`src/rtl/ram_loader_if.sv`:
```
// Byte-stream-in / RAM-write-out bus of the RAM image loader.
// master = loader side, slave = receiver/RAM/control side.
interface ram_loader_if #(
  parameter int ADDR_WIDTH = 16,
  parameter int WIDTH      = 16
);
  logic [7:0]            i_rx_data;
  logic                  i_rx_valid;
  logic [ADDR_WIDTH-1:0] o_address;
  logic                  o_load_enable;
  logic [WIDTH-1:0]      o_load_data;
  logic                  o_busy;
  logic                  o_done;
  logic                  o_error;

  modport master (
    input  i_rx_data, i_rx_valid,
    output o_address, o_load_enable, o_load_data, o_busy, o_done, o_error
  );
  modport slave (
    output i_rx_data, i_rx_valid,
    input  o_address, o_load_enable, o_load_data, o_busy, o_done, o_error
  );
endinterface

```
`src/rtl/ram_loader.sv`:
```
// Decodes a framed byte stream (sync, addr, count, words, xor checksum) and
// writes the words into the single-port RAM in place of the CPU.
module ram_loader #(
  parameter int         RAM_DEPTH = 2**16,
  parameter int         WIDTH     = 16,
  parameter logic [7:0] SYNC_BYTE = 8'hA5
) (
  input logic clk,
  input logic rst,
  input logic clk_en,
  ram_loader_if.master bus
);
  localparam int ADDR_WIDTH     = $clog2(RAM_DEPTH);
  localparam int BYTES_PER_WORD = WIDTH / 8;
  localparam int BCW            = (BYTES_PER_WORD > 1) ? $clog2(BYTES_PER_WORD) : 1;

  typedef enum logic [2:0] {IDLE, ADDR_HI, ADDR_LO, CNT_HI, CNT_LO, DATA, CSUM} state_t;

  state_t                state;
  logic [7:0]            addr_hi, cnt_hi, csum;
  logic [15:0]           words_left;
  logic [BCW-1:0]        byte_cnt;
  logic [ADDR_WIDTH-1:0] address;
  logic [WIDTH-1:0]      load_data;
  logic                  load_enable, busy, done, error;

  logic [7:0] rx;
  assign rx = bus.i_rx_data;

  always_ff @(posedge clk or posedge rst) begin
    if (rst) begin
      state       <= IDLE;
      addr_hi     <= '0;
      cnt_hi      <= '0;
      csum        <= '0;
      words_left  <= '0;
      byte_cnt    <= '0;
      address     <= '0;
      load_data   <= '0;
      load_enable <= 1'b0;
      busy        <= 1'b0;
      done        <= 1'b0;
      error       <= 1'b0;
    end else begin
      done <= 1'b0;
      if (bus.i_rx_valid && load_enable) begin
        // A byte arriving while a word still waits for its commit is lost.
        load_enable <= 1'b0;
        error       <= 1'b1;
        busy        <= 1'b0;
        state       <= IDLE;
      end else begin
        if (load_enable && clk_en) begin
          load_enable <= 1'b0;
          address     <= (address == ADDR_WIDTH'(RAM_DEPTH - 1)) ? '0
                                                                 : address + ADDR_WIDTH'(1);
        end
        if (bus.i_rx_valid) begin
          unique case (state)
            IDLE: if (rx == SYNC_BYTE) begin
              state <= ADDR_HI;
              busy  <= 1'b1;
              error <= 1'b0;
              csum  <= '0;
            end
            ADDR_HI: begin
              addr_hi <= rx;
              csum    <= csum ^ rx;
              state   <= ADDR_LO;
            end
            ADDR_LO: begin
              address <= ADDR_WIDTH'({addr_hi, rx});
              csum    <= csum ^ rx;
              state   <= CNT_HI;
            end
            CNT_HI: begin
              cnt_hi <= rx;
              csum   <= csum ^ rx;
              state  <= CNT_LO;
            end
            CNT_LO: begin
              words_left <= {cnt_hi, rx};
              byte_cnt   <= '0;
              csum       <= csum ^ rx;
              state      <= ({cnt_hi, rx} == 16'd0) ? CSUM : DATA;
            end
            DATA: begin
              load_data <= WIDTH'({load_data, rx});
              csum      <= csum ^ rx;
              if (byte_cnt == BCW'(BYTES_PER_WORD - 1)) begin
                byte_cnt    <= '0;
                load_enable <= 1'b1;
                words_left  <= words_left - 16'd1;
                if (words_left == 16'd1) state <= CSUM;
              end else begin
                byte_cnt <= byte_cnt + BCW'(1);
              end
            end
            CSUM: begin
              state <= IDLE;
              busy  <= 1'b0;
              if (rx == csum) done  <= 1'b1;
              else            error <= 1'b1;
            end
            default: state <= IDLE;
          endcase
        end
      end
    end
  end

  assign bus.o_address     = address;
  assign bus.o_load_enable = load_enable;
  assign bus.o_load_data   = load_data;
  assign bus.o_busy        = busy;
  assign bus.o_done        = done;
  assign bus.o_error       = error;
endmodule

```
`src/flat_wrapper.sv`:
```
// flat-port wrapper written by rule: the top's interface ports become plain ports
module ram_loader_flat 
#(
  parameter int         RAM_DEPTH = 2**16,
  parameter int         WIDTH     = 16,
  parameter logic [7:0] SYNC_BYTE = 8'hA5
)
  (clk, rst, clk_en, bus_i_rx_data, bus_i_rx_valid, bus_o_address, bus_o_load_enable, bus_o_load_data, bus_o_busy, bus_o_done, bus_o_error);
  ram_loader_if #(.ADDR_WIDTH(16), .WIDTH(WIDTH)) bus_i ();
  input logic clk;
  input logic rst;
  input logic clk_en;
  input wire logic [$bits(bus_i.i_rx_data)-1:0] bus_i_rx_data;
  input wire logic [$bits(bus_i.i_rx_valid)-1:0] bus_i_rx_valid;
  output wire logic [$bits(bus_i.o_address)-1:0] bus_o_address;
  output wire logic [$bits(bus_i.o_load_enable)-1:0] bus_o_load_enable;
  output wire logic [$bits(bus_i.o_load_data)-1:0] bus_o_load_data;
  output wire logic [$bits(bus_i.o_busy)-1:0] bus_o_busy;
  output wire logic [$bits(bus_i.o_done)-1:0] bus_o_done;
  output wire logic [$bits(bus_i.o_error)-1:0] bus_o_error;
  assign bus_i.i_rx_data = bus_i_rx_data;
  assign bus_i.i_rx_valid = bus_i_rx_valid;
  assign bus_o_address = bus_i.o_address;
  assign bus_o_load_enable = bus_i.o_load_enable;
  assign bus_o_load_data = bus_i.o_load_data;
  assign bus_o_busy = bus_i.o_busy;
  assign bus_o_done = bus_i.o_done;
  assign bus_o_error = bus_i.o_error;
  ram_loader #(.RAM_DEPTH(RAM_DEPTH), .WIDTH(WIDTH), .SYNC_BYTE(SYNC_BYTE)) u_core (.clk(clk), .rst(rst), .clk_en(clk_en), .bus(bus_i));
endmodule
```
`config.mk`:
```
export PLATFORM = ihp-sg13g2
export DESIGN_NAME = ram_loader_flat
export DESIGN_NICKNAME = d
export VERILOG_FILES = /design/src/rtl/ram_loader_if.sv /design/src/rtl/ram_loader.sv /design/src/flat_wrapper.sv
export SDC_FILE = /design/constraint.sdc
export NUM_CORES = 1
export LEC_CHECK = 0
export BUFFER_PORTS_ARGS = -buffer_cell sg13g2_buf_2
export CAP_MARGIN = 25
export CORE_UTILIZATION = 33
export CTS_CLUSTER_SIZE = 5
export DETAILED_ROUTE_END_ITERATION = 8
export SYNTH_ARGS = -nofsm -noshare
export SYNTH_HDL_FRONTEND = slang
export SYNTH_SLANG_ARGS = --single-unit
```
`constraint.sdc`:
```
create_clock -name clk -period 3.9 [get_ports clk]
set_clock_uncertainty 0.2 [all_clocks]
set_input_delay 0 -clock clk [delete_from_list [all_inputs] [get_ports clk]]
set_output_delay 0 -clock clk [all_outputs]
set_load 0.05 [all_outputs]
```
---- After elaboration in Yosys (flattened, before gate mapping) ----
Index checks and enable logic that the tools add are counted.
operators by class
  add/subtract/negate cells ............... 3
  multipliers ............................. 0
  divide/modulo/power cells ............... 0
  $lt $le $gt $ge ......................... 0
  equal/unequal tests ..................... 16
  shifts and indexed selects .............. 0
  mux-type cells .......................... 35
  bitwise gates (word level) .............. 2
  reduce and logical (&&, ||, !) cells .... 18
operators by type and width
  kind                   number
  $mux 16                5
  $pmux 16 s2            1
  $pmux 3 s6             1
  $mux 1                 17
  $add 16x1->16 const B  1
  $eq 16x1->1 const B    1
  $eq 16x16->1 const B   1
  $logic_not 16->1       1
  $pmux 8 s2             1
  $reduce_and 4->1       4
  $sub 16x1->16 const B  1
  $mux 3                 5
  $reduce_and 3->1       5
  $eq 3x3->1 const B     3
  $ne 3x1->1 const B     3
  $eq 8x8->1             1
  $eq 8x8->1 const B     1
  $mux 8                 1
  $xor 8x8->8            1
  $eq 3x2->1 const B     2
  $pmux 1 s2             3
  $reduce_bool 2->1      3
  $reduce_or 5->1        1
  $ne 2x1->1 const B     2
  8 further kinds        9
word-level totals
  register bits ........................... 80
  latch bits .............................. 0
  bits in writable memories ............... 0
  bits in read-only memories .............. 0
  bits of input ports ..................... 12
  output and inout port bits .............. 36
  memories ................................ 0

---- Depth between registers and ports, before layout ----
Gate-level depths: netlist of the first run.
  depth in word-level cells ............... 6
  gate-level depth with buffers ........... 8
  depth with buffers taken out ............ 5

---- Least setup slack after synthesis of the first run ----
No wires, ideal clock.
  kind .................................... register to register
  start point ............................. reg u_core.load_enable (netlist: u_core.bus.o_load_enable)
  end point ............................... reg u_core.address[15] (netlist: u_core.bus.o_address[15])
  data arrival time ....................... 1.262 ns
  path slack .............................. 2.307 ns
  cell stages (with the launch flop) ...... 7
  path buffers ............................ 1
  clock period less this slack ............ 1.593 ns
  cells stage by stage .................... dfrbpq_1 -> buf_8 -> nand3_1 -> nor4_2 -> nand4_1 -> o21ai_1 -> a22oi_1
between the ends
  cells in the longest elaborated chain, start to end .. 4
RTL lines
  what                    RTL line          source
  from (decl)             ram_loader.sv:25  logic load_enable, busy, done, error;
  from (signal assigned)  ram_loader.sv:40  load_enable <= 1'b0;
  from (signal assigned)  ram_loader.sv:48  load_enable <= 1'b0;
  from (signal assigned)  ram_loader.sv:54  load_enable <= 1'b0;
  $logic_and 1x1->1       ram_loader.sv:53  if (load_enable && clk_en) begin
  $mux 16                 ram_loader.sv:53
  $mux 16                 ram_loader.sv:59  unique case (state)
  $mux 16                 ram_loader.sv:58  if (bus.i_rx_valid) begin
  to (signal assigned)    ram_loader.sv:55  address <= (address == ADDR_WIDTH'(RAM_DEPTH - 1)) ? '0
  to (signal assigned)    ram_loader.sv:72  address <= ADDR_WIDTH'({addr_hi, rx});
  to (decl)               ram_loader.sv:23  logic [ADDR_WIDTH-1:0] address;
Several ways; a longest one is shown, not always the timed one.
A chain may end at the register's enable or synchronous reset.

---- Worst setup path after layout of the first run ----
  start point ............................. reg u_core.load_enable (netlist: u_core.bus.o_load_enable)
  end point ............................... reg u_core.words_left[0]
between the ends
  cells in the longest elaborated chain, start to end .. 3
RTL lines
  what                               RTL line          source
  $logic_and 1x1->1                  ram_loader.sv:46  if (bus.i_rx_valid && load_enable) begin
  $not 1->1 (no source line)         --
  $reduce_and 4->1 (no source line)  --
  to (signal assigned)               ram_loader.sv:82  words_left <= {cnt_hi, rx};
  to (signal assigned)               ram_loader.sv:93  words_left <= words_left - 16'd1;
  to (decl)                          ram_loader.sv:21  logic [15:0] words_left;
Every way passes these cells.

==> results.sh, run 1 <==
export IMPL_drtIter0Drc=251
export IMPL_grt_antenna_before_repair=0
export IMPL_grt_pass1_vias=3790
export IMPL_combPwrFrac_pct=27.6
export IMPL_routabilityCongestion=0.525
export IMPL_taps=0
export IMPL_vias_per_cell=6.78
export IMPL_route_detailed_drc=0
export IMPL_cap_viol_max_count=0
export IMPL_synth_simple_area_share_pct=20.7
export IMPL_insertedDiodeCount=0
export IMPL_max_stage_delay_ns=0.41
export IMPL_cts_root_buffer="buf_8"
export IMPL_ir_worst_vdd_v=0.00348
export IMPL_pwr_share_clk_pct=23.3
export IMPL_synth_flop_cell="dfrbpq_1"
export IMPL_slew_viol_final=0
export IMPL_dp_hpwl_um=11900
export IMPL_power_switching_w=0.00113
export IMPL_synth_top_area_share_pct=50.4
export IMPL_synthTopCellsByCount="dfrbpq_1 (80), o21ai_1 (63), mux2_1 (36)"
export IMPL_synth_compound_area_share_pct=13.8
export IMPL_pin_count=48
export IMPL_rows=40
export IMPL_finalSetupTns_ns=0
export IMPL_cp_data_arrival_time_ns=1.90
export IMPL_worst_ep_required_time_ns=3.88
export IMPL_top_layer="Metal4"
export IMPL_violations="max-fanout violations"
export IMPL_place_inst=517
export IMPL_yosys_warnings=1
export IMPL_avgSynthCellArea_um2=16.8
export IMPL_dieHeight_um=189
export IMPL_drive_above_1_share_pct=12.5
export IMPL_grt_max_degree=17
export IMPL_cp_start_kind="flop"
export IMPL_p_seq_share_pct=49.0
export IMPL_period_minus_slack_ns=1.92
export IMPL_status="finished with violations"
export IMPL_overflow=0
export IMPL_endpoint_kind="flop"
export IMPL_clk_latency_ns=0.30
export IMPL_clockBufferDepth=2
export IMPL_path_buf_inv=3
export IMPL_syn_instance_count=463
export IMPL_fin_crit_sh_pct=49.3
export IMPL_drt_metal2_wl_um=8410
export IMPL_dr_wl_metal3_um=7510
export IMPL_power_density_nw_per_um2=412
export IMPL_crit_chain="nand2b_1 -> nor4_1 -> buf_1 -> buf_1 -> buf_1 -> nand3_1 -> nand3_1"
export IMPL_rsz0062_at_grt="false"
export IMPL_wl_um=16200
export IMPL_nNetsFinal=560
export IMPL_switching_share_pct=29.9
export IMPL_yosysSeqAreaShare_pct=50.4
export IMPL_initial_core_util_pct=33.6
export IMPL_clk_pin_slew_ns=0.03
export IMPL_grt_pass1_wl_um=25400
export IMPL_fillCellCount=1406
export IMPL_synth_comb_area_leader="simple AND/OR/NAND/NOR gates"
export IMPL_postCtsSetupRepairBufs=0
export IMPL_p_int_w=0.00264
export IMPL_report_final_setup_viol=0
export IMPL_syn_num_nets=475
export IMPL_critPathSlowestCell="nor4_1"
export IMPL_syn2layout_area_growth_pct=17.5
export IMPL_yosysTopAreaCell="dfrbpq_1"
export IMPL_instances_no_fill=546
export IMPL_cts_sinks=80
export IMPL_synthTopCellsByArea="dfrbpq_1 (50%), mux2_1 (8.4%), o21ai_1 (7.3%)"
export IMPL_hold_viol=0
export IMPL_detail_route_wl_per_cell_um=29.6
export IMPL_tightest_slew_ns=0.458
export IMPL_dieArea_um2=35600
export IMPL_p_leak_nw=937
export IMPL_drv_fanout=1
export IMPL_yosys_register_bits=80
export IMPL_track_usage_pct=6.24
export IMPL_cts_buffers=17
export IMPL_muxShareOfSynthArea_pct=8.39
export IMPL_wl_metal4_um=270
export IMPL_synth_most_common_cell="dfrbpq_1"
export IMPL_path_class="reg -> reg"
export IMPL_portBuffers=47
export IMPL_hold_path_class="in -> reg"
export IMPL_cts_tree="built"
export IMPL_dr_pass1_iters=4
export IMPL_path_max_fanout=8
export IMPL_slew_limit_headroom_pct=81.7
export IMPL_fin_util_pct=39.5
export IMPL_coreArea_um2=23200
export IMPL_final_antenna_net_count=0
export IMPL_synth_distinct_cells=29
export IMPL_crit_path_frequent_cell="buf_1"
export IMPL_syn_area_um2=7780
export IMPL_synthXorXnorAreaFrac_pct=0.560
export IMPL_fmax_mhz=520
export IMPL_critical_path_top_delay_family="simple AND/OR/NAND/NOR gates"
export IMPL_cts_htree_levels=4
export IMPL_die_w_um=189
export IMPL_vias=3700
-- metal layers --
layer | GRT usage [%] | vias to the layer above
Metal1 | - | 1882
Metal2 | 15.5 | 1747
Metal3 | 10.0 | 71
Metal4 | 0 | 0
Metal5 | 0 | -
-- path summary, 6_finish.rpt --
check	startpoint	end	cells past startpoint	slack, ns
min in group asynchronous	rst	u_core.bus.o_load_data[14]$_DFFE_PP0P_	3	0.25
worst min register to register	u_core.bus.o_address[13]$_DFFE_PP0N_	u_core.bus.o_address[13]$_DFFE_PP0N_	2	0.10
worst max register to register	u_core.bus.o_load_enable$_DFF_PP0_	u_core.words_left[0]$_DFFE_PP0P_	7	1.98
worst min-delay path	bus_i_rx_data[4]	u_core.bus.o_load_data[4]$_DFFE_PP0P_	3	0.09
worst max-delay path	u_core.bus.o_load_enable$_DFF_PP0_	u_core.words_left[0]$_DFFE_PP0P_	7	1.98
max in group asynchronous	rst	u_core.bus.o_address[10]$_DFFE_PP0N_	7	2.24
-- power groups by stage --
stage	combinational [W]	clock, W	sequential, W
floorplan	0.000547	0	0.00204
detailed placement	0.00104	0	0.00185
finish	0.00104	0.000879	0.00185
global placement	0.00102	0	0.00184
CTS	0.00104	0.000890	0.00185
global route	0.00113	0.000924	0.00189
-- layout make-up --
class,instances,area [µm²],area share (%)
Inverter,24,131,1.43
Timing Repair Buffer,106,963,10.5
Multi-Input combinational cell,319,3380,37.0
Clock buffer,17,749,8.19
Sequential cell,80,3920,42.9
-- sequential cells by signal, summed over array words and instances (netlist names) --
register and flops:
u_core.addr_hi 8, u_core.bus.o_address 16, u_core.bus.o_busy 1, u_core.bus.o_done 1
u_core.bus.o_error 1, u_core.bus.o_load_data 16, u_core.bus.o_load_enable 1, u_core.byte_cnt 1
u_core.cnt_hi 8, u_core.csum 8, u_core.state 3, u_core.words_left 16
-- layout by cell type (no fill, tap or decap) --
cell and count:
nand4_1 18, and2_1 8, nor4_1 9, nor3_1 11
dlygate4sd3_1 12, or2_1 4, nand2_1 20, nor4_2 4
xor2_1 3, nor2_1 23, nor2b_1 5, buf_16 16
dfrbpq_1 80, a21oi_1 25, or4_1 3, nand3_1 29
a22oi_1 16, and3_1 7, and4_1 1, inv_1 24
buf_8 1, buf_2 47, o21ai_1 63, buf_1 47
a21o_1 6, nand2b_1 22, nand3b_1 3, a221oi_1 2
mux2_1 36, or3_1 1
-- through the flow --
stage / total power, W / hold slack (ns) / area, µm² / setup slack (ns)
finish: 0.00377 / 0.0919 / 9140 / 1.98
global route: 0.00394 / 0.0870 / 9140 / 1.73
CTS: 0.00378 / 0.0614 / 9140 / 1.99
detailed placement: 0.00289 / 0.0139 / 8200 / 2.01
global placement: 0.00286 / 0.0150 / 8200 / 2.09
floorplan: 0.00259 / -0.0559 / 7780 / 2.10
-- worst register-to-register path: cells and delay by family (launching register included) --
family | cells | stage delay [ns]
AND/OR/NAND/NOR | 4 | 0.75
buffers and inverters | 3 | 0.64
flip-flops | 1 | 0.22
-- logic make-up after synthesis --
group | after synthesis
AO/OA/AOI/OAI | 112
flip-flops | 80
buffers and inverters | 64
AND/OR/NAND/NOR | 168
multiplexers | 36
XOR/XNOR | 3
-- repair_timing --
action | 4_1_cts | 5_1_grt
hold buffers | 12 | 0
endpoints found under the hold margin | 64 | 0
setup endpoints to repair | 0 | 0
gates resized for setup | 0 | 0
No activity file was read; power rests on OpenSTA's default activity.
==> run 2: changes to the inputs <==
clock period = 1.7 ns   (was 3.9 ns; I/O delays follow)
==> run 2 against run 1 <==
  * The flow still finishes with violations (max-fanout violations)
  * Maximum frequency up 24%
  * Power up 130%
  * Via count is 0.27% lower
  * Critical path depth is 2 lower
  * Non-clock buffer count up 15
  * Wire length fell by 1.4%
  * Flip-flop and latch count is the same
  * Die area unchanged
  * Clock-buffer cell count stayed put
  * Setup slack got worse by 1.8 ns
  * Final cell count up 2.7%
  * Sequential share of layout area down 0.59 points
==> results.sh, run 2 (synthesis results as in run 1) <==
export IMPL_status="finished with violations"
export IMPL_violations="max-fanout violations"
export IMPL_p_leak_nw=927
export IMPL_cap_viol_max_count=0
export IMPL_cp_data_arrival_time_ns=1.52
export IMPL_critical_path_top_delay_family="simple AND/OR/NAND/NOR gates"
export IMPL_slew_viol_final=0
export IMPL_vias_per_cell=6.58
export IMPL_instances_no_fill=561
export IMPL_drt_metal2_wl_um=8290
export IMPL_grt_antenna_before_repair=0
export IMPL_finalInstanceArea_um2=9270
export IMPL_die_w_um=189
export IMPL_fin_crit_sh_pct=91.5
export IMPL_rsz0062_at_grt="false"
export IMPL_drv_fanout=1
export IMPL_fmax_mhz=643
export IMPL_overflow=0
export IMPL_tightest_slew_ns=0.404
export IMPL_dp_hpwl_um=11900
export IMPL_min_from="bus_i_rx_data[4]"
export IMPL_grt_pass1_wl_um=25400
export IMPL_period_minus_slack_ns=1.55
export IMPL_dieArea_um2=35600
export IMPL_detail_route_wl_per_cell_um=28.5
export IMPL_crit_path_start="u_core.words_left[2]$_DFFE_PP0P_"
export IMPL_cts_tree="built"
export IMPL_postCtsSetupRepairBufs=0
export IMPL_mostFrequentLayoutCell="dfrbpq_1"
export IMPL_slew_limit_headroom_pct=83.9
export IMPL_path_max_fanout=7
export IMPL_insertedDiodeCount=0
export IMPL_portBuffers=47
export IMPL_syn2layout_area_growth_pct=19.1
export IMPL_path_class="reg -> reg"
export IMPL_path_buf_inv=0
export IMPL_hold_path_class="in -> reg"
export IMPL_routabilityCongestion=0.536
export IMPL_wl_um=16000
export IMPL_vias=3690
export IMPL_cp_start_kind="flop"
export IMPL_cts_buffers=17
export IMPL_final_antenna_net_count=0
export IMPL_wl_metal4_um=260
export IMPL_max_stage_delay_ns=0.38
export IMPL_clk_pin_slew_ns=0.03
export IMPL_hold_viol=0
export IMPL_dr_pass1_iters=4
export IMPL_placed_area_um2=8320
export IMPL_r2r_start="u_core.words_left[2]$_DFFE_PP0P_"
export IMPL_route_detailed_drc=0
export IMPL_cts_root_buffer="buf_8"
export IMPL_fillCellCount=1422
export IMPL_power_density_nw_per_um2=934
export IMPL_top_layer="Metal4"
export IMPL_ir_worst_vdd_v=0.0163
export IMPL_endpoint_kind="flop"
export IMPL_critPathSlowestCell="nor4_2"
export IMPL_taps=0
export IMPL_nNetsFinal=575
export IMPL_grt_pass1_vias=3839
export IMPL_clk_latency_ns=0.30
export IMPL_clockBufferDepth=2
export IMPL_drtIter0Drc=193
export IMPL_dieHeight_um=189
export IMPL_pin_count=48
export IMPL_dr_wl_metal3_um=7410
export IMPL_track_usage_pct=6.19
export IMPL_worst_ep_required_time_ns=1.67
export IMPL_rows=40
export IMPL_cts_htree_levels=4
export IMPL_initial_core_util_pct=33.6
export IMPL_finalSetupTns_ns=0
export IMPL_report_final_setup_viol=0
export IMPL_crit_chain="nor4_2 -> and3_1 -> nand2b_1 -> or4_1 -> nand4_1"
export IMPL_cts_sinks=80
export IMPL_drive_above_1_share_pct=13.0
export IMPL_final_cell_mix="dfrbpq_1 (80), o21ai_1 (63), buf_1 (59)"
export IMPL_grt_max_degree=17
export IMPL_coreArea_um2=23200
export IMPL_place_inst=532
-- run 2: changes by cell type in the layout (fill, tap and decap cells not counted), sizes merged --
cell	delta
buf	+15
-- run 2: layer usage --
metal   track usage, %  vias up
Metal4               0        0
Metal2            14.9     1731
Metal5               0        -
Metal3            10.3       48
Metal1               -     1911
-- run 2: where the power goes --
part	switching [W]	internal (W)
logic	0.00148	0.000929
clock network	0.000607	0.00141
registers	0.000489	0.00375
total	0.00258	0.00608
-- run 2: tightest hold or removal path: cells and delay by family --
| kind | cells | cell delay, ns |
|---|---|---|
| buffers and inverters | 2 | 0.44 |
| muxes | 1 | 0.09 |
-- run 2: final cells by class --
cell class	count	area (µm²)	area share (%)
inverter	24	132	1.43
timing repair buffer	121	1080	11.6
multi-input combinational	319	3390	36.6
sequential	80	3920	42.3
clock buffer	17	749	8.08
-- run 2: worst paths after layout --
| check | cells after the start | slack [ns] | endpoint |
|---|---|---|---|
| hold reg to reg | 2 | 0.10 | u_core.csum[2]$_DFFE_PP0P_ |
| min in group asynchronous | 3 | 0.13 | u_core.csum[1]$_DFFE_PP0P_ |
| setup reg to reg | 5 | 0.15 | u_core.words_left[15]$_DFFE_PP0P_ |
| max in group asynchronous | 5 | 0.64 | u_core.words_left[14]$_DFFE_PP0P_ |
| hold / removal | 3 | 0.08 | u_core.bus.o_load_data[4]$_DFFE_PP0P_ |
| setup / recovery | 5 | 0.15 | u_core.words_left[15]$_DFFE_PP0P_ |
-- run 2: metrics by stage --
| stage | power [W] | setup WS, ns | hold slack, ns | utilization, % |
|---|---|---|---|---|
| global placement | 0.00659 | 0.192 | 0.00832 | 35.9 |
| detailed placement | 0.00665 | 0.155 | 0.0162 | 35.9 |
| finish | 0.00866 | 0.145 | 0.0794 | 40.0 |
| floorplan | 0.00593 | 0.107 | -0.0559 | - |
| CTS | 0.00870 | 0.0843 | 0.0629 | 40.0 |
| global route | 0.00907 | 0.0390 | 0.0570 | 40.0 |
-- run 2: timing repair --
action                                 in CTS  in global routing
hold buffers                               12                  0
setup endpoints to repair                   0                  1
endpoints found under the hold margin      67                  0
resized for setup                           0                  1
==> run 3: changes to the inputs <==
clock period = 1.83 ns   (was 1.7 ns; I/O delays follow)
==> run 3 against run 2 <==
  * First-iteration DRC count decreased by 13%
  * Final cell count decreased by 0.36%
  * Highest routed layer unchanged
  * The flow still finishes with violations (max-fanout violations)
  * Sequential power decreased by 6.9%
  * Critical path depth unchanged
  * Sequential share of layout area about the same
==> results.sh, run 3 (synthesis results as in run 1) <==
export IMPL_p_leak_nw=925
export IMPL_power_density_nw_per_um2=866
export IMPL_insertedDiodeCount=0
export IMPL_cp_data_arrival_time_ns=1.62
export IMPL_rsz0062_at_grt="false"
export IMPL_finalInstanceArea_um2=9280
export IMPL_vias=3693
export IMPL_cts_tree="built"
export IMPL_grt_pass1_vias=3845
export IMPL_critical_path_top_delay_family="buffers and inverters"
export IMPL_final_cell_mix="dfrbpq_1 (80), o21ai_1 (63), buf_1 (52)"
export IMPL_report_final_setup_viol=0
export IMPL_finalSetupTns_ns=0
export IMPL_cts_buffers=17
export IMPL_max_stage_delay_ns=0.40
export IMPL_cts_resized=0
export IMPL_nNetsFinal=573
export IMPL_fin_crit_sh_pct=89.1
export IMPL_cap_viol_max_count=0
export IMPL_hold_slack_ns=0.0677
export IMPL_clk_pin_slew_ns=0.03
export IMPL_cts_sinks=80
export IMPL_detail_route_wl_per_cell_um=28.2
export IMPL_slew_viol_final=0
export IMPL_mostFrequentLayoutCell="dfrbpq_1"
export IMPL_overflow=0
export IMPL_ctsHoldBuffers=14
export IMPL_tightest_slew_ns=0.383
export IMPL_hold_path_cell_count=3
export IMPL_coreArea_um2=23200
export IMPL_postCtsSetupRepairBufs=0
export IMPL_grt_max_degree=17
export IMPL_portBuffers=47
export IMPL_dr_pass1_iters=4
export IMPL_path_buf_inv=3
export IMPL_period_minus_slack_ns=1.63
export IMPL_drtIter0Drc=167
export IMPL_syn2layout_area_growth_pct=19.2
export IMPL_place_inst=528
export IMPL_status="finished with violations"
export IMPL_slew_limit_headroom_pct=84.7
export IMPL_instances_no_fill=559
export IMPL_pin_count=48
export IMPL_fmax_mhz=613
export IMPL_violations="max-fanout violations"
export IMPL_hold_path_class="in -> reg"
export IMPL_route_detailed_drc=0
export IMPL_wl_um=15800
export IMPL_layout_setup_ws_ns=0.199
export IMPL_drive_above_1_share_pct=13.2
export IMPL_hold_viol=0
export IMPL_initial_core_util_pct=33.6
export IMPL_worst_ep_required_time_ns=1.82
export IMPL_critPathSlowestCell="dlygate4sd3_1"
export IMPL_dp_slack_ns=0.249
export IMPL_grt_antenna_before_repair=0
export IMPL_dieArea_um2=35600
export IMPL_ff2ff_path_depth=5
export IMPL_track_usage_pct=6.17
export IMPL_placed_area_um2=8300
export IMPL_cp_start_kind="flop"
export IMPL_path_max_fanout=7
export IMPL_rows=40
export IMPL_cts_root_buffer="buf_8"
export IMPL_cts_htree_levels=4
export IMPL_dieHeight_um=189
export IMPL_grt_pass1_wl_um=25200
export IMPL_routabilityCongestion=0.523
export IMPL_drv_fanout=1
export IMPL_clockBufferDepth=2
export IMPL_clk_latency_ns=0.31
export IMPL_cp_depth=5
export IMPL_endpoint_kind="flop"
export IMPL_dp_hpwl_um=12000
export IMPL_path_class="reg -> reg"
export IMPL_vias_per_cell=6.61
export IMPL_crit_path_frequent_cell="dlygate4sd3_1"
export IMPL_ir_worst_vdd_v=0.00987
export IMPL_die_w_um=189
export IMPL_taps=0
export IMPL_crit_chain="buf_1 -> nand3_1 -> dlygate4sd3_1 -> nand2_1 -> dlygate4sd3_1"
export IMPL_final_antenna_net_count=0
-- run 3: cell types whose count changed in the layout (fill, tap and decap cells not counted), sizes merged --
cell         before  now
buf             126  122
dlygate4sd3      12   14
-- run 3: final timing paths --
kind                                               startpoint                                    end  slack, ns
max                        u_core.bus.o_load_enable$_DFF_PP0_     u_core.bus.o_load_enable$_DFF_PP0_       0.20
min                                          bus_i_rx_data[1]  u_core.bus.o_load_data[1]$_DFFE_PP0P_       0.07
max in group asynchronous                                 rst             u_core.csum[7]$_DFFE_PP0P_       0.65
max reg2reg                u_core.bus.o_load_enable$_DFF_PP0_     u_core.bus.o_load_enable$_DFF_PP0_       0.20
min in group asynchronous                                 rst           u_core.cnt_hi[2]$_DFFE_PP0P_       0.21
min reg2reg                        u_core.csum[2]$_DFFE_PP0P_             u_core.csum[2]$_DFFE_PP0P_       0.10
-- run 3: power by group --
| group | total, W | internal (W) | switching (W) |
|---|---|---|---|
| registers | 0.00394 | 0.00348 | 0.000456 |
| logic | 0.00223 | 0.000857 | 0.00138 |
| clock network | 0.00186 | 0.00131 | 0.000554 |
-- run 3: stage by stage --
stage,power [W],utilization [%]
after floorplan,0.00551,-
after global placement,0.00611,35.9
after detailed placement,0.00618,35.9
after CTS,0.00808,40.1
after global routing,0.00842,40.1
final,0.00803,40.1
-- run 3: layer usage --
metal	wire (µm)	GRT usage, %
Metal2	7950	14.9
Metal3	7340	10.2
Metal4	501	0.0628
Metal5	0	0
-- run 3: worst register-to-register path, stage by stage, from the launching register on --
cell and delay (ns):
dfrbpq_1 0.22, buf_1 0.19, nand3_1 0.10, dlygate4sd3_1 0.40
nand2_1 0.04, dlygate4sd3_1 0.36
-- run 3: area by class of cell --
type                       count  area, µm²
timing repair buffer         119       1100
inverter                      24        131
fill                        1426      13900
clock buffer                  17        749
sequential                    80       3920
multi-input combinational    319       3380
